This run uses the ASAP7 PDK with modified .lib files. The gates' delay, capacitance and power values were changed, so the results differ from those of the original ASAP7. The other PDK files (.lef, .gds, wire RC) are unchanged.

<file path="src/rtl/mips_bus_pkg.sv">
// Shared types and constants for the MIPS instruction/data bus arbiter.
// Holds the arbiter state encoding, the full-word byte-enable pattern
// and the encodings driven on the grant observability port.
package mips_bus_pkg;

    // Arbiter state: which requester currently owns the memory port.
    typedef enum logic [1:0] {
        ARB_IDLE  = 2'b00,
        ARB_FETCH = 2'b01,
        ARB_DATA  = 2'b10
    } arb_state_t;

    // Byte enables for a full 32-bit word; instruction fetch always reads a full word.
    localparam logic [3:0] BE_ALL = 4'b1111;

    // Values presented on the grant port.
    localparam logic [1:0] GRANT_IDLE  = 2'b00;
    localparam logic [1:0] GRANT_FETCH = 2'b01;
    localparam logic [1:0] GRANT_DATA  = 2'b10;

endpackage

</file>
<file path="src/rtl/mips_bus_arbiter.sv">
// Two-requester arbiter sharing one Avalon-style RAM port between fetch and data.
// Latency: 1 cycle from a request seen in idle to the memory side; handover bubble-free.
// Backpressure: granted requester sees m_waitrequest, the other (and both in idle) see 1.
//
// Ports:
//   clk, reset                   clock and synchronous active-high reset
//   f_*                          fetch requester (read-only)
//   d_*                          data requester (load/store)
//   m_*                          memory-side master port
//   grant                        observability: 00 idle, 01 fetch, 10 data
import mips_bus_pkg::*;

module mips_bus_arbiter #(
    parameter int ADDR_W = 32,
    parameter int DATA_W = 32
) (
    input  logic                  clk,
    input  logic                  reset,

    input  logic [ADDR_W-1:0]     f_address,
    input  logic                  f_read,
    output logic                  f_waitrequest,
    output logic [DATA_W-1:0]     f_readdata,

    input  logic [ADDR_W-1:0]     d_address,
    input  logic                  d_read,
    input  logic                  d_write,
    input  logic [DATA_W-1:0]     d_writedata,
    input  logic [DATA_W/8-1:0]   d_byteenable,
    output logic                  d_waitrequest,
    output logic [DATA_W-1:0]     d_readdata,

    output logic [ADDR_W-1:0]     m_address,
    output logic                  m_read,
    output logic                  m_write,
    output logic [DATA_W-1:0]     m_writedata,
    output logic [DATA_W/8-1:0]   m_byteenable,
    input  logic                  m_waitrequest,
    input  logic [DATA_W-1:0]     m_readdata,

    output logic [1:0]            grant
);

    localparam int BE_W = DATA_W / 8;

    arb_state_t state_q, state_d;
    // 0 = fetch completed last, 1 = data completed last; the other side wins ties.
    logic       last_grant_q, last_grant_d;

    logic f_req;
    logic d_req;

    assign f_req = f_read;
    assign d_req = d_read | d_write;

    // ------------------------------------------------------------------
    // Next-state logic
    // ------------------------------------------------------------------
    always_comb begin
        state_d      = state_q;
        last_grant_d = last_grant_q;
        case (state_q)
            ARB_IDLE: begin
                // m_waitrequest is irrelevant here: nothing is on the bus.
                if (f_req && d_req) begin
                    state_d = last_grant_q ? ARB_FETCH : ARB_DATA;
                end else if (f_req) begin
                    state_d = ARB_FETCH;
                end else if (d_req) begin
                    state_d = ARB_DATA;
                end
            end
            ARB_FETCH: begin
                if (!f_req) begin
                    // Request withdrawn mid-transfer: abandon without crediting it.
                    state_d = ARB_IDLE;
                end else if (!m_waitrequest) begin
                    last_grant_d = 1'b0;
                    state_d      = d_req ? ARB_DATA : ARB_IDLE;
                end
            end
            ARB_DATA: begin
                if (!d_req) begin
                    state_d = ARB_IDLE;
                end else if (!m_waitrequest) begin
                    last_grant_d = 1'b1;
                    state_d      = f_req ? ARB_FETCH : ARB_IDLE;
                end
            end
            default: begin
                state_d = ARB_IDLE;
            end
        endcase
    end

    always_ff @(posedge clk) begin
        if (reset) begin
            state_q      <= ARB_IDLE;
            last_grant_q <= 1'b1;
        end else begin
            state_q      <= state_d;
            last_grant_q <= last_grant_d;
        end
    end

    // ------------------------------------------------------------------
    // Output mux, driven from the registered owner only. Requester
    // address/data are forwarded live, so requesters must hold them
    // stable until their transfer completes.
    // ------------------------------------------------------------------
    always_comb begin
        m_address     = '0;
        m_read        = 1'b0;
        m_write       = 1'b0;
        m_writedata   = '0;
        m_byteenable  = '0;
        f_waitrequest = 1'b1;
        d_waitrequest = 1'b1;
        grant         = GRANT_IDLE;
        case (state_q)
            ARB_FETCH: begin
                m_address     = f_address;
                m_read        = f_read;
                m_byteenable  = {BE_W{1'b1}};
                f_waitrequest = m_waitrequest;
                grant         = GRANT_FETCH;
            end
            ARB_DATA: begin
                m_address     = d_address;
                // A simultaneous read and write is resolved in favour of the write.
                m_read        = d_read & ~d_write;
                m_write       = d_write;
                m_writedata   = d_writedata;
                m_byteenable  = d_byteenable;
                d_waitrequest = m_waitrequest;
                grant         = GRANT_DATA;
            end
            default: begin
            end
        endcase
    end

    // Read data is broadcast; only the granted requester's completion cycle is meaningful.
    assign f_readdata = m_readdata;
    assign d_readdata = m_readdata;

endmodule

</file>
<file path="config.mk">
export PLATFORM = asap7
export DESIGN_NAME = mips_bus_arbiter
export DESIGN_NICKNAME = d
export VERILOG_FILES = /design/src/rtl/mips_bus_pkg.sv /design/src/rtl/mips_bus_arbiter.sv
export SDC_FILE = /design/constraint.sdc
export NUM_CORES = 1
export LEC_CHECK = 0
export BUFFER_PORTS_ARGS = -buffer_cell BUFx2_ASAP7_75t_R
export CAP_MARGIN = 20
export CORE_ASPECT_RATIO = 1.25
export CORE_UTILIZATION = 28
export CORNER = TC
export CTS_BUF_LIST = BUFx4_ASAP7_75t_R BUFx8_ASAP7_75t_R
export DETAILED_ROUTE_END_ITERATION = 16
export GPL_TIMING_DRIVEN = 0
export PLACE_DENSITY = 0.85
export SYNTH_ARGS = -nofsm -noshare
export SYNTH_HDL_FRONTEND = slang
export SYNTH_SLANG_ARGS = --single-unit
export TC_NLDM_LIB_FILES = /design/modified/asap7sc7p5t_AO_RVT_TT_nldm_211120.lib /design/modified/asap7sc7p5t_INVBUF_RVT_TT_nldm_220122.lib /design/modified/asap7sc7p5t_OA_RVT_TT_nldm_211120.lib /design/modified/asap7sc7p5t_SIMPLE_RVT_TT_nldm_211120.lib /design/modified/asap7sc7p5t_SEQ_RVT_TT_nldm_220123.lib
export TNS_END_PERCENT = 100
</file>
<file path="constraint.sdc">
# times in ps, capacitances in fF
create_clock -name clk -period 240 [get_ports clk]
set_clock_uncertainty 5 [all_clocks]
set_input_delay 24 -clock clk [delete_from_list [all_inputs] [get_ports clk]]
set_output_delay 24 -clock clk [all_outputs]
set_load 1 [all_outputs]
</file>
<file path="asap7_excerpts/config.mk">
# Excerpt of asap7/config.mk
# A value set with ?= is a default, which the design's own settings replace.
export DONT_USE_CELLS          = *x1p*_ASAP7* *xp*_ASAP7*
export DONT_USE_CELLS          += SDF* ICG*
export IO_PLACER_H             ?= M4
export IO_PLACER_V             ?= M5
export PLACE_DENSITY ?= 0.60
export MIN_ROUTING_LAYER       ?= M2
export MIN_CLK_ROUTING_LAYER   ?= M4
export MAX_ROUTING_LAYER       ?= M7
</file>
<file path="asap7_excerpts/tech.lef">
# Excerpt of asap7/lef/asap7_tech_1x_201209.lef
LAYER M1
  TYPE ROUTING ;
  DIRECTION VERTICAL ;
  PITCH 0.036 ;
  WIDTH 0.018 ;
END M1
LAYER M2
  TYPE ROUTING ;
  DIRECTION HORIZONTAL ;
  WIDTH 0.018 ;
  PITCH 0.045 0.036 ;
END M2
LAYER M3
  TYPE ROUTING ;
  DIRECTION VERTICAL ;
  PITCH 0.036 ;
  WIDTH 0.018 ;
END M3
LAYER M4
  TYPE ROUTING ;
  DIRECTION HORIZONTAL ;
  PITCH 0.048 ;
  WIDTH 0.024 ;
END M4
LAYER M5
  TYPE ROUTING ;
  DIRECTION VERTICAL ;
  PITCH 0.048 ;
  WIDTH 0.024 ;
END M5
LAYER M6
  TYPE ROUTING ;
  DIRECTION HORIZONTAL ;
  PITCH 0.064 ;
  WIDTH 0.032 ;
END M6
LAYER M7
  TYPE ROUTING ;
  DIRECTION VERTICAL ;
  PITCH 0.064 ;
  WIDTH 0.032 ;
  TYPE ROUTING ;
  DIRECTION VERTICAL ;
END M7
# Excerpt of asap7/lef/asap7sc7p5t_28_R_1x_220121a.lef
SITE asap7sc7p5t
  CLASS CORE ;
  SIZE 0.054 BY 0.270 ;
END asap7sc7p5t
</file>
<file path="asap7_excerpts/setRC.tcl">
# Excerpt of asap7/setRC.tcl
# Resistance in kohm and capacitance in fF, per um of wire. Final timing uses extracted values instead.
set_layer_rc -layer M2 -resistance 4.62311E-02 -capacitance 1.84542E-01
set_layer_rc -layer M3 -resistance 3.63251E-02 -capacitance 1.53955E-01
set_layer_rc -layer M4 -resistance 2.03083E-02 -capacitance 1.89434E-01
set_layer_rc -layer M5 -resistance 1.93005E-02 -capacitance 1.71593E-01
set_layer_rc -layer M6 -resistance 1.18619E-02 -capacitance 1.76146E-01
set_layer_rc -layer M7 -resistance 1.25311E-02 -capacitance 1.47030E-01
set_wire_rc -signal -resistance 3.23151E-02 -capacitance 1.73323E-01
set_wire_rc -clock -resistance 5.13971E-02 -capacitance 1.44549E-01
</file>
<file path="asap7_excerpts/modified/cells.lib">
/* modified .lib: these are not the original PDK's values */
/* An excerpt, not the whole library; the values are the modified ones that the flow read. It holds,
   for a selection of cell families, the type with the most total area after synthesis of run 1.
   Some cells of the worst setup path after layout of run 1 are included. Some of that path's arcs
   have their delay table, with only the index points near the path's slews and loads. Of an arc's
   conditions, only those that set its delay on the path are kept. The other tables are samples, cut
   to their first index points. Units and nominal conditions, the same in each file, are given once.
   Everything else is left out. */
/* /design/modified/asap7sc7p5t_AO_RVT_TT_nldm_211120.lib (modified) */
library (asap7sc7p5t_AO_RVT_TT_nldm_211120) {
  delay_model : table_lookup;
  capacitive_load_unit (1,ff);
  leakage_power_unit : "1pW";
  time_unit : "1ps";
  voltage_unit : "1V";
  input_threshold_pct_fall : 50;
  input_threshold_pct_rise : 50;
  nom_voltage : 0.7;
  output_threshold_pct_fall : 50;
  output_threshold_pct_rise : 50;
  slew_lower_threshold_pct_fall : 10;
  slew_lower_threshold_pct_rise : 10;
  slew_upper_threshold_pct_fall : 90;
  slew_upper_threshold_pct_rise : 90;
  lu_table_template (delay_template_7x7_x1) {
    variable_1 : input_net_transition;
    variable_2 : total_output_net_capacitance;
  }
  power_lut_template (power_template_7x7_x1) {
    variable_1 : input_transition_time;
    variable_2 : total_output_net_capacitance;
  }
  cell (AO22x1_ASAP7_75t_R) {
    area : 0.13122;
    leakage_power () {
      value : 118.449;
    }
    pin (Y) {
      direction : output;
      function : "(A1 * A2) + (B1 * B2)";
      internal_power () {
        related_pin : "B2";
        when : "(!A1 * !A2 * B1)";
        rise_power (power_template_7x7_x1) {
          index_1 ("5, 10, 20");
          index_2 ("0.72, 1.44");
          values ( \
            "0.0601744, 0.0626406", \
            "0.0585336, 0.060748", \
            "0.0557604, 0.057218" \
          );
        }
      }
    }
    pin (A1) {
      direction : input;
      capacitance : 0.253834;
    }
    pin (A2) {
      direction : input;
      capacitance : 0.277832;
    }
    pin (B1) {
      direction : input;
      capacitance : 0.269914;
    }
    pin (B2) {
      direction : input;
      capacitance : 0.287941;
    }
  }
  cell (AO22x2_ASAP7_75t_R) {
    area : 0.1458;
    pin (Y) {
      direction : output;
      function : "(A1 * A2) + (B1 * B2)";
      timing () {
        related_pin : "A1";
        timing_sense : positive_unate;
        timing_type : combinational;
        when : "(A2 * !B1 * B2)";
        cell_fall (delay_template_7x7_x1) {
          index_1 ("5, 10, 20");
          index_2 ("1.44, 2.88, 5.76");
          values ( \
            "28.4302, 32.1943, 38.3952", \
            "29.9443, 33.7138, 39.923", \
            "32.8243, 36.5998, 42.8071" \
          );
        }
      }
    }
    pin (A1) {
      direction : input;
      capacitance : 0.346932;
    }
    pin (A2) {
      direction : input;
      capacitance : 0.379901;
    }
    pin (B1) {
      direction : input;
      capacitance : 0.371354;
    }
    pin (B2) {
      direction : input;
      capacitance : 0.397726;
    }
  }
}
/* /design/modified/asap7sc7p5t_INVBUF_RVT_TT_nldm_220122.lib (modified) */
library (asap7sc7p5t_INVBUF_RVT_TT_nldm_211120) {
  lu_table_template (delay_template_7x7_x1) {
    variable_1 : input_net_transition;
    variable_2 : total_output_net_capacitance;
  }
  power_lut_template (power_template_7x7_x1) {
    variable_1 : input_transition_time;
    variable_2 : total_output_net_capacitance;
  }
  cell (BUFx2_ASAP7_75t_R) {
    area : 0.0729;
    leakage_power () {
      value : 95.4982;
    }
    pin (Y) {
      direction : output;
      function : "A";
      internal_power () {
        related_pin : "A";
        rise_power (power_template_7x7_x1) {
          index_1 ("5, 10");
          index_2 ("1.44, 2.88");
          values ( \
            "0.170317, 0.178462", \
            "0.166745, 0.174214" \
          );
        }
      }
    }
    pin (A) {
      direction : input;
      capacitance : 0.45948;
    }
  }
  cell (BUFx6f_ASAP7_75t_R) {
    area : 0.1458;
    pin (Y) {
      direction : output;
      function : "A";
      timing () {
        related_pin : "A";
        timing_sense : positive_unate;
        timing_type : combinational;
        cell_fall (delay_template_7x7_x1) {
          index_1 ("10, 20");
          index_2 ("2.88, 5.76");
          values ( \
            "17.3321, 19.5375", \
            "20.8352, 23.0093" \
          );
        }
      }
    }
    pin (A) {
      direction : input;
      capacitance : 1.03447;
    }
  }
  cell (INVx1_ASAP7_75t_R) {
    area : 0.04374;
    leakage_power () {
      value : 39.9039;
    }
    pin (Y) {
      direction : output;
      function : "!A";
    }
    pin (A) {
      direction : input;
      capacitance : 0.471145;
    }
  }
  cell (INVx5_ASAP7_75t_R) {
    area : 0.10206;
    pin (Y) {
      direction : output;
      function : "!A";
      timing () {
        related_pin : "A";
        timing_sense : negative_unate;
        timing_type : combinational;
        cell_fall (delay_template_7x7_x1) {
          index_1 ("5, 10, 20, 40");
          index_2 ("2.88, 5.76, 11.52");
          values ( \
            "7.93604, 10.8081, 16.3768", \
            "10.1687, 13.2998, 18.8588", \
            "13.2286, 17.5001, 24.0971", \
            "17.239, 23.2175, 32.2909" \
          );
        }
      }
    }
    pin (A) {
      direction : input;
      capacitance : 2.20969;
    }
  }
}
/* /design/modified/asap7sc7p5t_OA_RVT_TT_nldm_211120.lib (modified) */
library (asap7sc7p5t_OA_RVT_TT_nldm_211120) {
  lu_table_template (delay_template_7x7_x1) {
    variable_1 : input_net_transition;
    variable_2 : total_output_net_capacitance;
  }
  cell (OA211x2_ASAP7_75t_R) {
    area : 0.11664;
    leakage_power () {
      value : 180.628;
    }
    pin (Y) {
      direction : output;
      function : "(A1 * B * C) + (A2 * B * C)";
      timing () {
        related_pin : "A1";
        timing_sense : positive_unate;
        timing_type : combinational;
        cell_rise (delay_template_7x7_x1) {
          index_1 ("5, 10");
          index_2 ("1.44, 2.88, 5.76");
          values ( \
            "26.3097, 30.4967, 37.4875", \
            "27.7188, 31.9112, 38.8936" \
          );
        }
      }
    }
    pin (A1) {
      direction : input;
      capacitance : 0.361188;
    }
    pin (A2) {
      direction : input;
      capacitance : 0.382512;
    }
    pin (B) {
      direction : input;
      capacitance : 0.291421;
    }
    pin (C) {
      direction : input;
      capacitance : 0.299296;
    }
  }
}
/* /design/modified/asap7sc7p5t_SIMPLE_RVT_TT_nldm_211120.lib (modified) */
library (asap7sc7p5t_SIMPLE_RVT_TT_nldm_211120) {
  lu_table_template (delay_template_7x7_x1) {
    variable_1 : input_net_transition;
    variable_2 : total_output_net_capacitance;
  }
  power_lut_template (power_template_7x7_x1) {
    variable_1 : input_transition_time;
    variable_2 : total_output_net_capacitance;
  }
  cell (AND2x4_ASAP7_75t_R) {
    area : 0.1458;
    pin (Y) {
      direction : output;
      function : "(A * B)";
      timing () {
        related_pin : "B";
        timing_sense : positive_unate;
        timing_type : combinational;
        cell_fall (delay_template_7x7_x1) {
          index_1 ("10, 20, 40");
          index_2 ("2.88, 5.76");
          values ( \
            "29.1315, 33.607", \
            "34.4345, 38.9004", \
            "43.6696, 48.228" \
          );
        }
      }
    }
    pin (A) {
      direction : input;
      capacitance : 0.981907;
    }
    pin (B) {
      direction : input;
      capacitance : 0.94696;
    }
  }
  cell (AND3x1_ASAP7_75t_R) {
    area : 0.08748;
    leakage_power () {
      value : 75.57;
    }
    pin (Y) {
      direction : output;
      function : "(A * B * C)";
      internal_power () {
        related_pin : "C";
        rise_power (power_template_7x7_x1) {
          index_1 ("5, 10");
          index_2 ("0.72, 1.44");
          values ( \
            "0.0644204, 0.0672305", \
            "0.062302, 0.0649833" \
          );
        }
      }
    }
    pin (A) {
      direction : input;
      capacitance : 0.566165;
    }
    pin (B) {
      direction : input;
      capacitance : 0.530894;
    }
    pin (C) {
      direction : input;
      capacitance : 0.530198;
    }
  }
  cell (NAND2x1_ASAP7_75t_R) {
    area : 0.08748;
    leakage_power () {
      value : 123.168;
    }
    pin (Y) {
      direction : output;
      function : "(!A) + (!B)";
      timing () {
        related_pin : "A";
        timing_sense : negative_unate;
        timing_type : combinational;
        cell_rise (delay_template_7x7_x1) {
          index_1 ("5, 10, 20");
          index_2 ("0.72, 1.44, 2.88");
          values ( \
            "15.1506, 19.4783, 27.9193", \
            "17.655, 22.1248, 30.5377", \
            "22.996, 27.3816, 35.8986" \
          );
        }
      }
    }
    pin (A) {
      direction : input;
      capacitance : 0.990183;
    }
    pin (B) {
      direction : input;
      capacitance : 0.990331;
    }
  }
  cell (NOR2x1_ASAP7_75t_R) {
    area : 0.08748;
    leakage_power () {
      value : 72.2153;
    }
    pin (Y) {
      direction : output;
      function : "(!A * !B)";
      timing () {
        related_pin : "A";
        timing_sense : negative_unate;
        timing_type : combinational;
        cell_rise (delay_template_7x7_x1) {
          index_1 ("5, 10, 20");
          index_2 ("0.72, 1.44, 2.88");
          values ( \
            "8.83134, 11.501, 16.7604", \
            "10.2621, 12.9529, 18.2395", \
            "12.5337, 15.5278, 20.8429" \
          );
        }
      }
    }
    pin (A) {
      direction : input;
      capacitance : 0.710966;
    }
    pin (B) {
      direction : input;
      capacitance : 0.722198;
    }
  }
  cell (OR3x1_ASAP7_75t_R) {
    area : 0.08748;
    leakage_power () {
      value : 71.1263;
    }
    pin (Y) {
      direction : output;
      function : "(A) + (B) + (C)";
      timing () {
        related_pin : "A";
        timing_sense : positive_unate;
        timing_type : combinational;
        cell_rise (delay_template_7x7_x1) {
          index_1 ("5, 10");
          index_2 ("0.72, 1.44");
          values ( \
            "14.3691, 17.6742", \
            "16.1788, 19.4777" \
          );
        }
      }
    }
    pin (A) {
      direction : input;
      capacitance : 0.573764;
    }
    pin (B) {
      direction : input;
      capacitance : 0.53647;
    }
    pin (C) {
      direction : input;
      capacitance : 0.536748;
    }
  }
}
/* /design/modified/asap7sc7p5t_SEQ_RVT_TT_nldm_220123.lib (modified) */
library (asap7sc7p5t_SEQ_RVT_TT_nldm_220123) {
  lu_table_template (delay_template_7x7) {
    variable_1 : input_net_transition;
    variable_2 : total_output_net_capacitance;
  }
  cell (DFFHQNx1_ASAP7_75t_R) {
    area : 0.2916;
    leakage_power () {
      value : 227.44;
    }
    pin (QN) {
      direction : output;
      function : "IQN";
      timing () {
        related_pin : "CLK";
        timing_sense : non_unate;
        timing_type : rising_edge;
        cell_rise (delay_template_7x7) {
          index_1 ("5, 10");
          index_2 ("0.72, 1.44, 2.88");
          values ( \
            "67.9841, 75.0498, 86.5576", \
            "70.4864, 77.5601, 89.0703" \
          );
        }
      }
    }
    pin (CLK) {
      direction : input;
      capacitance : 0.43201;
    }
    pin (D) {
      direction : input;
      capacitance : 0.508528;
    }
    ff (IQN,IQNN) {
      clocked_on : "CLK";
      next_state : "!D";
    }
  }
}
</file>
# results with the modified .lib
* Cells and area after synthesis of run 1, for the excerpt's cell types *
instances and area
  cell              number  area of all instances (µm²)
  BUFx2             96      6.998
  AO22x1            32      4.199
  AND3x1            35      3.062
  DFFHQNx1          3       0.875
  BUFx6f            5       0.729
  OA211x2           3       0.350
  OR3x1             4       0.350
  AND2x4            2       0.292
  INVx1             5       0.219
  NAND2x1           1       0.087
  NOR2x1            1       0.087
  other types (14)  38      3.907
  all cells         225     21.156

* Slew, load and delay along the final worst setup path of run 1 *
Extracted parasitics: loads include the wires, and delays are computed at the effective capacitance, not at the whole load.

start of the path
  path type = reg-to-output
  launch clock arrival = 42.3 ps

arc by arc
  cell      pins       edges         input wire delay (ps)  input transition (ps)  fanout  load (fF)  arc delay (ps)  arrival at the output (ps)
  DFFHQNx1  CLK to QN  rise to rise  0.0                    9.5                    1       1.40       76.8            119.2
  BUFx6f    A to Y     rise to rise  0.2                    35.2                   3       4.05       23.8            143.2
  INVx5     A to Y     rise to fall  0.5                    11.2                   2       3.29       10.9            154.6
  AND2x4    B to Y     fall to fall  0.2                    11.2                   3       2.74       29.5            184.3
  BUFx6f    A to Y     fall to fall  0.1                    13.9                   5       5.39       20.3            204.7
  BUFx6f    A to Y     fall to fall  0.8                    11.3                   5       2.88       17.7            223.2
  AO22x2    A1 to Y    fall to fall  0.2                    7.8                    1       1.25       28.7            252.1
  BUFx6f    A to Y     fall to fall  0.1                    11.6                   1       1.23       16.6            268.8

end of the path
  arrival time = 268.9 ps
  required time = 211.0 ps
  setup slack = -57.9 ps

# results with the modified .lib
==> results of run 1 <==
## cells by family after synthesis
family,after synthesis,share of synthesized area
compound gates,46,0.285
buf+inv,126,0.458
flops,3,0.0414
simple gates,50,0.216
## power by group through the flow
stage	clock (mW)	sequential (mW)	combinational (mW)
after floorplan	0	0.0182	0.126
after global placement	0	0.0184	0.222
after detailed placement	0	0.0184	0.225
after CTS	0.0364	0.0174	0.277
after global routing	0.0375	0.0176	0.290
final	0.0359	0.0174	0.278
## flip-flops by register name, indices dropped and copies added, names as in the netlist
name          flops
last_grant_q      1
state_q           2
## metrics by stage
step	worst slack (ps)	cell area, sq um	cells
floorplan	-26.2	21.6	225
global placement	-65.1	41.3	538
detailed placement	-66.3	41.3	538
CTS	-57.9	45.2	530
global route	-66.1	45.4	530
finish	-57.9	45.4	530
## repair_timing
item / CTS / global route
endpoints found under the setup margin: 76 / 77
cloned: 10 / 0
hold endpoints to repair: 1 / 0
pin swaps: 38 / 25
setup buffers: 14 / 1
hold buffers: 1 / 0
gates resized for setup: 179 / 6
## worst paths after layout
check                     from            end  slack, ps  cells past startpoint
setup / recovery    state_q[1]  m_address[15]        -58                      7
hold / removal           reset   last_grant_q         10                      3
setup reg to reg    state_q[1]     state_q[0]        -31                      8
hold reg to reg   last_grant_q   last_grant_q        101                      2
## worst max-delay path, stage by stage (launching register included)
cell,delay (ps)
DFFHQNx1,77
BUFx6f,24
INVx5,11
AND2x4,30
BUFx6f,20
BUFx6f,18
AO22x2,29
BUFx6f,17
## layer usage
metal | vias to the layer above | wire length [um]
M1 | 1152 | -
M2 | 1449 | 332
M3 | 365 | 427
M4 | 104 | 210
M5 | 0 | 94
M6 | 0 | 0
M7 | - | 0
## layout make-up
class | instances | area [sq um]
inverter | 7 | 0.408
timing repair buffer | 268 | 22.8
tap | 70 | 2.04
fill | 393 | 27.6
multi-input combinational | 96 | 11.1
sequential | 3 | 0.875
clock buffer | 4 | 0.408
buffer | 82 | 7.74
## cell usage in the layout (no fill, tap or decap), drive strengths merged
master / synthesis / routed
OA211: 3 / 3
OAI21: 1 / 1
BUF: 119 / 354
OR4: 1 / 1
AND3: 35 / 35
AND2: 4 / 4
AND4: 2 / 2
AO22: 32 / 32
AO21: 5 / 5
AO31: 2 / 2
OR3: 4 / 4
INV: 7 / 7
NAND2: 1 / 1
AND5: 1 / 1
AOI21: 1 / 1
AO211: 1 / 1
DFFHQN: 3 / 3
NOR2: 1 / 1
AO32: 1 / 1
OR2: 1 / 1
==> impl_metrics.csv, run 1 <==
group,metric,value,unit
synthesis,synth.most_common_cell,"BUFx2",
synthesis,syn_area,21.2,sq um
power_and_ir_drop,clock_power_share,0.108,
outcome,violations,"negative setup slack",
layout,synthToLayoutAreaGrowth,114,%
synthesis,ys_ff_latch,3,
routing,viasPerCell,5.79,
placement,gp_congestion,0.619,
die,start_util,0.290,
hold_path,min_path_type,"in2reg",
synthesis,synth_area_leader_cell,"BUFx2",
sta,worst_slack,-57.9,ps
power_and_ir_drop,p_total,0.332,mW
synthesis,yosys_warnings,1,
sta,hold_viol,0,
routing,drt_iter0_drc,59,
die,rows,35,
power_and_ir_drop,p_switching,0.104,mW
synthesis,ys_top_cells_by_count,"BUFx2 (96), AND3x1 (35), AO22x1 (32)",
routing,ant_nets,0,
global_routing,grtUsagem2,0.196,
cts,numCtsBuffers,3,
power_and_ir_drop,power.density,7310,nW/um^2
global_routing,grt_overflow,0,
power_and_ir_drop,p_int,0.228,mW
routing,avgRoutedWirePerCell,2.01,um
sta,fmax,3360,MHz
global_routing,grt_pass1_vias,3057,
sta,slew_violations,0,
synthesis,yosys.cell_types.count,25,
sta,period_needed,298,ps
sta,finalCritPeriodShare,1.24,
die,io_pins,276,
global_routing,m4_usage,0.0865,
critical_path,cp.arrival,269,ps
critical_path,required,211,ps
die,die_area,115,sq um
sta,tns,-3521,ps
sta,grt_setup_unrepaired,"yes",
critical_path,start_kind,"register",
synthesis,syn_area_per_cell,0.0940,sq um
cts,cts_root_buf,"BUFx4",
global_routing,grt_usage,0.108,
global_routing,grt_pass1_wl,1590,um
die,die_x,9.77,um
cts,cts_tree,"done",
synthesis,synth_nets,363,
critical_path,critPathKind,"reg2out",
routing,drc,0,
die,core-area,73.0,sq um
cts,worstSkewPairLatency,43,ps
routing,routed_wl,1070,um
power_and_ir_drop,vdd_ir_drop_max,2140,uV
placement,dp_hpwl,894,um
global_routing,grt_max_degree,12,
critical_path,path_max_fanout,5,
power_and_ir_drop,seq_power_share,0.053,
layout,diodes,0,
die,die_height,11.7,um
synthesis,synthArstFlopShare,0,
sta,max_slew_margin,0.863,
cts,cts.sinks,3,
sta,setup_viol,77,
synthesis,synth_flop_cell,"DFFHQNx1",
global_routing,m3_usage,0.205,
layout,finalNetCount,599,
outcome,status,"complete, but fails checks",
power_and_ir_drop,combinationalPowerShare,0.839,
cts,cts_max_level,1,
placement,io_buffers,243,
layout,fin_util,0.622,
synthesis,synth.top_cell.area_share,0.331,
power_and_ir_drop,swShare,0.313,
layout,layout-drive-gt1-share,0.870,
routing,vias,3070,
global_routing,grt_busiest_layer,"M3",
synthesis,netlist_instances,225,
cts,clkTransAtPathRegs,10,ps
power_and_ir_drop,total_leakage_power,40.9,nW
cts,clockBufferDepth,2,
synthesis,seq_area_frac_synth,0.0414,
critical_path,crit_path_end_kind,"output port",
sta,worst_pin_slew,43.9,ps
synthesis,ys_top_cells_by_area,"BUFx2 (33%), AO22x1 (20%), AND3x1 (14%), BUFx3 (7.4%), DFFHQNx1 (4.1%)",
routing,dr.pass1.iters,3,
job,drv_cap,0,
sta,hold_slack,9.55,ps
Note: power is estimated with default switching activity, not from simulation.
==> run 2, diff against run 1 <==
--- a/config.mk
+++ b/config.mk
@@ -13,6 +13,7 @@
 export CTS_BUF_LIST = BUFx4_ASAP7_75t_R BUFx8_ASAP7_75t_R
 export DETAILED_ROUTE_END_ITERATION = 16
 export GPL_TIMING_DRIVEN = 0
+export MAX_ROUTING_LAYER = M5
 export PLACE_DENSITY = 0.85
 export SYNTH_ARGS = -nofsm -noshare
 export SYNTH_HDL_FRONTEND = slang
# results with the modified .lib
==> run 2 against run 1 <==
Fmax about the same. Highest routed layer unchanged. Count of clock-buffer cells in the layout unchanged. The flow still finishes with violations (negative setup slack). Worst hold slack got worse by 0.080 ps. Die area unchanged. Via count is 2.1% lower. Core utilization unchanged.
==> impl_metrics.csv, run 2 (synthesis gave the netlist of run 1 again) <==
group,metric,value,unit
die,io_pins,276,
layout,regMostFlops,"state_q",
critical_path,path_max_fanout,5,
layout,final_common_cell,"BUFx2",
layout,finalNetCount,599,
global_routing,grt_max_degree,12,
sta,worst_slack,-57.8,ps
cts,numCtsBuffers,3,
critical_path,cp.arrival,269,ps
cts,clockBufferDepth,2,
cts,cts_root_buf,"BUFx4",
placement,placed_cell_area,41.3,sq um
hold_path,hold-path-cell-count,3,
critical_path,r2r_cells,8,
sta,hold_viol,0,
sta,grt_setup_unrepaired,"yes",
routing,dr_wl_m3,423,um
hold_path,hold_path_end,"last_grant_q",
sta,slew_violations,0,
layout,synthToLayoutAreaGrowth,114,%
power_and_ir_drop,power.density,7310,nW/um^2
global_routing,grt_pass1_wl,1570,um
critical_path,cpMaxStageDelayCell,"DFFHQNx1",
layout,largest_reg_flops,2,
layout,layout-drive-gt1-share,0.870,
sta,period_needed,298,ps
sta,fmax,3360,MHz
placement,dp_hpwl,894,um
global_routing,grt_usage,0.140,
sta,tns,-3524,ps
cts,clkTransAtPathRegs,10,ps
cts,cts_max_level,1,
routing,routed_wl,1060,um
routing,ant_nets,0,
cts,worstSkewPairLatency,43,ps
layout,fin_area,45.4,sq um
routing,wl_m2,362,um
die,die_x,9.77,um
die,die_height,11.7,um
critical_path,r2r_end,"state_q[0]",
critical_path,r2r_start,"state_q[1]",
routing,vias,3006,
layout,diodes,0,
critical_path,rrSetupSlack,-32,ps
routing,dr.pass1.iters,4,
outcome,violations,"negative setup slack",
die,core-area,73.0,sq um
sta,worst_pin_slew,43.2,ps
global_routing,grt_pass1_vias,3100,
job,drv_cap,0,
outcome,status,"complete, but fails checks",
placement,io_buffers,243,
die,die_area,115,sq um
critical_path,critPathKind,"reg2out",
global_routing,grt_overflow,0,
routing,wl_m4,181,um
power_and_ir_drop,total_leakage_power,40.9,nW
sta,max_slew_margin,0.865,
layout,largestRegisters,"state_q x2, last_grant_q x1",
routing,drc,0,
sta,setup_viol,77,
critical_path,critPathLaunch,"state_q[1]",
power_and_ir_drop,vdd_ir_drop_max,2140,uV
critical_path,required,211,ps
critical_path,slowest_delay,77,ps
routing,viasPerCell,5.67,
die,rows,35,
layout,fillers,393,
layout,layout_common_cells,"BUFx2 (237), BUFx3 (71), AND3x1 (35)",
critical_path,path_cells,"BUFx6f -> INVx5 -> AND2x4 -> BUFx6f -> BUFx6f -> AO22x2 -> BUFx6f",
critical_path,start_kind,"register",
die,start_util,0.290,
cts,cts_tree,"done",
hold_path,min_path_type,"in2reg",
cts,cts.sinks,3,
critical_path,crit_path_end_kind,"output port",
routing,drt_iter0_drc,31,
power_and_ir_drop,p_total,0.332,mW
hold_path,min_from,"reset",
routing,avgRoutedWirePerCell,2.00,um
placement,gp_congestion,0.676,
sta,finalCritPeriodShare,1.24,
critical_path,critPathMostFrequentCell,"BUFx6f",
sta,hold_slack,9.47,ps
## run 2: cell counts in the layout (fill, tap and decap cells not counted)
No cell type changed its count.
## run 2: through the flow
step                      worst slack (ps)  std cells  utilization
after detailed placement             -66.3        538        0.567
after global routing                 -66.1        530        0.622
after CTS                            -58.0        530        0.619
final                                -57.8        530        0.622
after floorplan                      -26.2        225            -
after global placement               -65.2        538        0.567
## run 2: power by group
group	switching, mW	leakage [nW]	internal, mW
clock network	0.00723	0.334	0.0288
registers	0.000982	0.661	0.0165
logic	0.0957	39.9	0.183
## run 2: how the worst max path moves through the flow
stage,to,cells past startpoint
finish,m_address[15],7
global route,m_address[21],7
CTS,m_address[6],7
detailed placement,m_address[8],7
global placement,m_address[8],7
floorplan,m_address[10],6
## run 2: cell type report
cell class | count | area (sq um) | area share
clock buffers | 4 | 0.408 | 0.00900
repair buffers | 268 | 22.8 | 0.502
flip-flops and latches | 3 | 0.875 | 0.0193
multi-input cells | 96 | 11.1 | 0.245
inverters | 7 | 0.408 | 0.00900
plain buffers | 82 | 7.74 | 0.171
well taps | 70 | 2.04 | 0.0450
## run 2: metal layers
| metal | track usage | vias up | part of all wire |
|---|---|---|---|
| M5 | 0.0431 | 0 | 0.088 |
| M2 | 0.210 | 1400 | 0.34 |
| M7 | - | - | 0 |
| M3 | 0.205 | 350 | 0.40 |
| M4 | 0.0697 | 104 | 0.17 |
| M1 | - | 1152 | - |
| M6 | - | 0 | 0 |
## run 2: critical path: cells and delay by family, from the launching register on
kind,cells,cell delay (ps)
simple gates,1,30
flops,1,77
buf+inv,5,89
compound gates,1,29
## run 2: repair_timing
action / CTS / global route
gates cloned: 10 / 0
pin swaps: 38 / 25
hold buffers: 1 / 0
setup endpoints to repair: 76 / 77
endpoints found under the hold margin: 1 / 0
gates resized for setup: 179 / 6
setup buffers: 14 / 1
==> run 3, diff against run 2 <==
--- a/config.mk
+++ b/config.mk
@@ -5,16 +5,17 @@
 export SDC_FILE = /design/constraint.sdc
 export NUM_CORES = 1
 export LEC_CHECK = 0
+export ABC_AREA = 1
 export BUFFER_PORTS_ARGS = -buffer_cell BUFx2_ASAP7_75t_R
 export CAP_MARGIN = 20
 export CORE_ASPECT_RATIO = 1.25
-export CORE_UTILIZATION = 28
+export CORE_UTILIZATION = 27
 export CORNER = TC
 export CTS_BUF_LIST = BUFx4_ASAP7_75t_R BUFx8_ASAP7_75t_R
 export DETAILED_ROUTE_END_ITERATION = 16
 export GPL_TIMING_DRIVEN = 0
 export MAX_ROUTING_LAYER = M5
-export PLACE_DENSITY = 0.85
+export PLACE_DENSITY = 0.84
 export SYNTH_ARGS = -nofsm -noshare
 export SYNTH_HDL_FRONTEND = slang
 export SYNTH_SLANG_ARGS = --single-unit
# results with the modified .lib
==> run 3 against run 2 <==
The flow still finishes with violations (negative setup slack). Count of clock-buffer cells in the layout is the same. Routed wire length shrank 8.2%. Via count shrank 1.8%. First-iteration DRC count shrank 58%. Worst setup slack gained 12 ps. Sequential share of layout area grew 0.11 points. Sequential cell count is the same. Clock power is essentially flat. Core utilization shrank 3.4 points. Synthesized cell count grew 0.89%. Total power grew 23%. Highest routed layer unchanged.
==> impl_metrics.csv, run 3 <==
group,metric,value,unit
layout,regMostFlops,"state_q",
sta,finalCritPeriodShare,1.19,
cts,cts.sinks,3,
layout,diodes,0,
sta,max_slew_margin,0.855,
die,rows,35,
cts,numCtsBuffers,3,
routing,dr_wl_m3,382,um
routing,ant_nets,0,
die,die_x,9.76,um
routing,avgRoutedWirePerCell,1.75,um
placement,io_buffers,243,
routing,wl_m2,316,um
sta,worst_pin_slew,46.3,ps
synthesis,synth.most_common_cell,"BUFx2",
cts,cts_tree,"done",
cts,worstSkewPairLatency,43,ps
critical_path,path_max_fanout,10,
outcome,violations,"negative setup slack",
outcome,status,"complete, but fails checks",
cts,clkTransAtPathRegs,10,ps
layout,final_common_cell,"BUFx2",
sta,setup_viol,75,
synthesis,syn_area,20.3,sq um
routing,routed_wl,974,um
sta,period_needed,286,ps
power_and_ir_drop,p_total,0.408,mW
die,core-area,73.0,sq um
layout,finalNetCount,624,
critical_path,required,211,ps
die,start_util,0.279,
sta,hold_viol,0,
job,drv_cap,0,
synthesis,synth_nets,365,
layout,layout_common_cells,"BUFx2 (297), AOI22x1 (32), AND2x2 (32)",
synthesis,netlist_instances,227,
layout,synthToLayoutAreaGrowth,111,%
cts,hold_buffers,0,
global_routing,grt_pass1_vias,2928,
routing,viasPerCell,5.32,
layout,largestRegisters,"state_q x2, last_grant_q x1",
synthesis,synth.top_cell.area_share,0.276,
sta,worst_slack,-46.1,ps
cts,cts_max_level,1,
synthesis,synth_area_leader_cell,"BUFx2",
critical_path,cp.arrival,257,ps
synthesis,ys_ff_latch,3,
routing,dr.pass1.iters,3,
sta,grt_setup_unrepaired,"yes",
sta,slew_violations,0,
sta,fmax,3500,MHz
global_routing,grt_usage,0.126,
synthesis,syn_area_per_cell,0.0896,sq um
synthesis,synthArstFlopShare,0,
critical_path,critPathKind,"reg2out",
global_routing,grt_max_degree,11,
routing,vias,2952,
placement,gp_congestion,0.582,
synthesis,ys_top_cells_by_count,"BUFx2 (77), AND2x2 (32), AOI22x1 (32)",
critical_path,start_kind,"register",
power_and_ir_drop,vdd_ir_drop_max,2820,uV
synthesis,yosys.cell_types.count,19,
die,die_height,11.7,um
layout,largest_reg_flops,2,
synthesis,seq_area_frac_synth,0.0430,
die,die_area,114,sq um
cts,clockBufferDepth,2,
cts,cts_root_buf,"BUFx4",
synthesis,yosys_warnings,1,
sta,hold_slack,6.04,ps
global_routing,grt_pass1_wl,1430,um
routing,wl_m4,136,um
synthesis,ys_top_cells_by_area,"BUFx2 (28%), AOI22x1 (23%), AND2x2 (14%), INVx1 (6.5%), OAI21x1 (5.2%)",
hold_path,min_path_type,"in2reg",
power_and_ir_drop,power.density,9500,nW/um^2
placement,dp_hpwl,892,um
synthesis,synth_flop_cell,"DFFHQNx1",
layout,fin_util,0.588,
layout,layout-drive-gt1-share,0.810,
global_routing,grt_overflow,0,
routing,drt_iter0_drc,13,
routing,drc,0,
die,io_pins,276,
sta,tns,-3032,ps
critical_path,crit_path_end_kind,"output port",
power_and_ir_drop,total_leakage_power,34.3,nW
==> run 3: worst max-delay path: stages, from the launching register on <==
cell	delay, ps
DFFHQNx1	80
BUFx3	31
NOR2x1	21
BUFx3	30
AND2x2	33
BUFx2	19
==> run 3: where the power goes <==
part | switching [mW] | internal, mW | leakage [nW]
Sequential | 0.00190 | 0.0188 | 0.663
Clock | 0.00724 | 0.0288 | 0.334
Combinational | 0.153 | 0.198 | 33.3
Total | 0.162 | 0.245 | 34.3
==> run 3: worst paths after layout <==
kind	end	depth (start not counted)	startpoint	slack, ps
setup / recovery	m_writedata[20]	5	state_q[1]	-46
hold / removal	state_q[0]	4	reset	6
setup reg to reg	last_grant_q	9	state_q[1]	-4
hold reg to reg	last_grant_q	4	last_grant_q	105
==> run 3: kinds of logic (layout without fill, tap and decap cells) <==
| family | count (synthesis) | after routing | share of synthesized area |
|---|---|---|---|
| compound gates | 50 | 50 | 0.328 |
| buf+inv | 126 | 383 | 0.406 |
| flops | 3 | 3 | 0.0430 |
| simple gates | 48 | 49 | 0.223 |
==> run 3: per-layer routing <==
layer / track usage / part of all wire
M6: - / 0
M5: 0.0641 / 0.14
M7: - / 0
M4: 0.0546 / 0.14
M2: 0.177 / 0.32
M3: 0.181 / 0.39
==> run 3: area by class of cell <==
| class | count | area [sq um] |
|---|---|---|
| Clock buffer | 4 | 0.408 |
| Sequential cell | 3 | 0.875 |
| Inverter | 45 | 2.33 |
| Multi-Input combinational cell | 99 | 11.5 |
| Buffer | 76 | 6.02 |
| Fill cell | 419 | 30.1 |
| Timing Repair Buffer | 258 | 19.7 |
| Tap cell | 70 | 2.04 |
==> run 3: repair_timing <==
item                       4_1_cts  5_1_grt
pin swaps                        6       10
setup buffers                   12        2
gates cloned                     0        2
setup endpoints to repair       77       77
resized for setup               29       11
==> run 3: metrics by stage <==
stage / cell area (sq um) / cells / setup WS (ps)
final: 42.9 / 555 / -46.1
after global routing: 42.9 / 555 / -57.8
after CTS: 42.4 / 554 / -49.9
after detailed placement: 40.2 / 540 / -37.5
after global placement: 40.2 / 540 / -35.4
after floorplan: 20.5 / 227 / -0.850
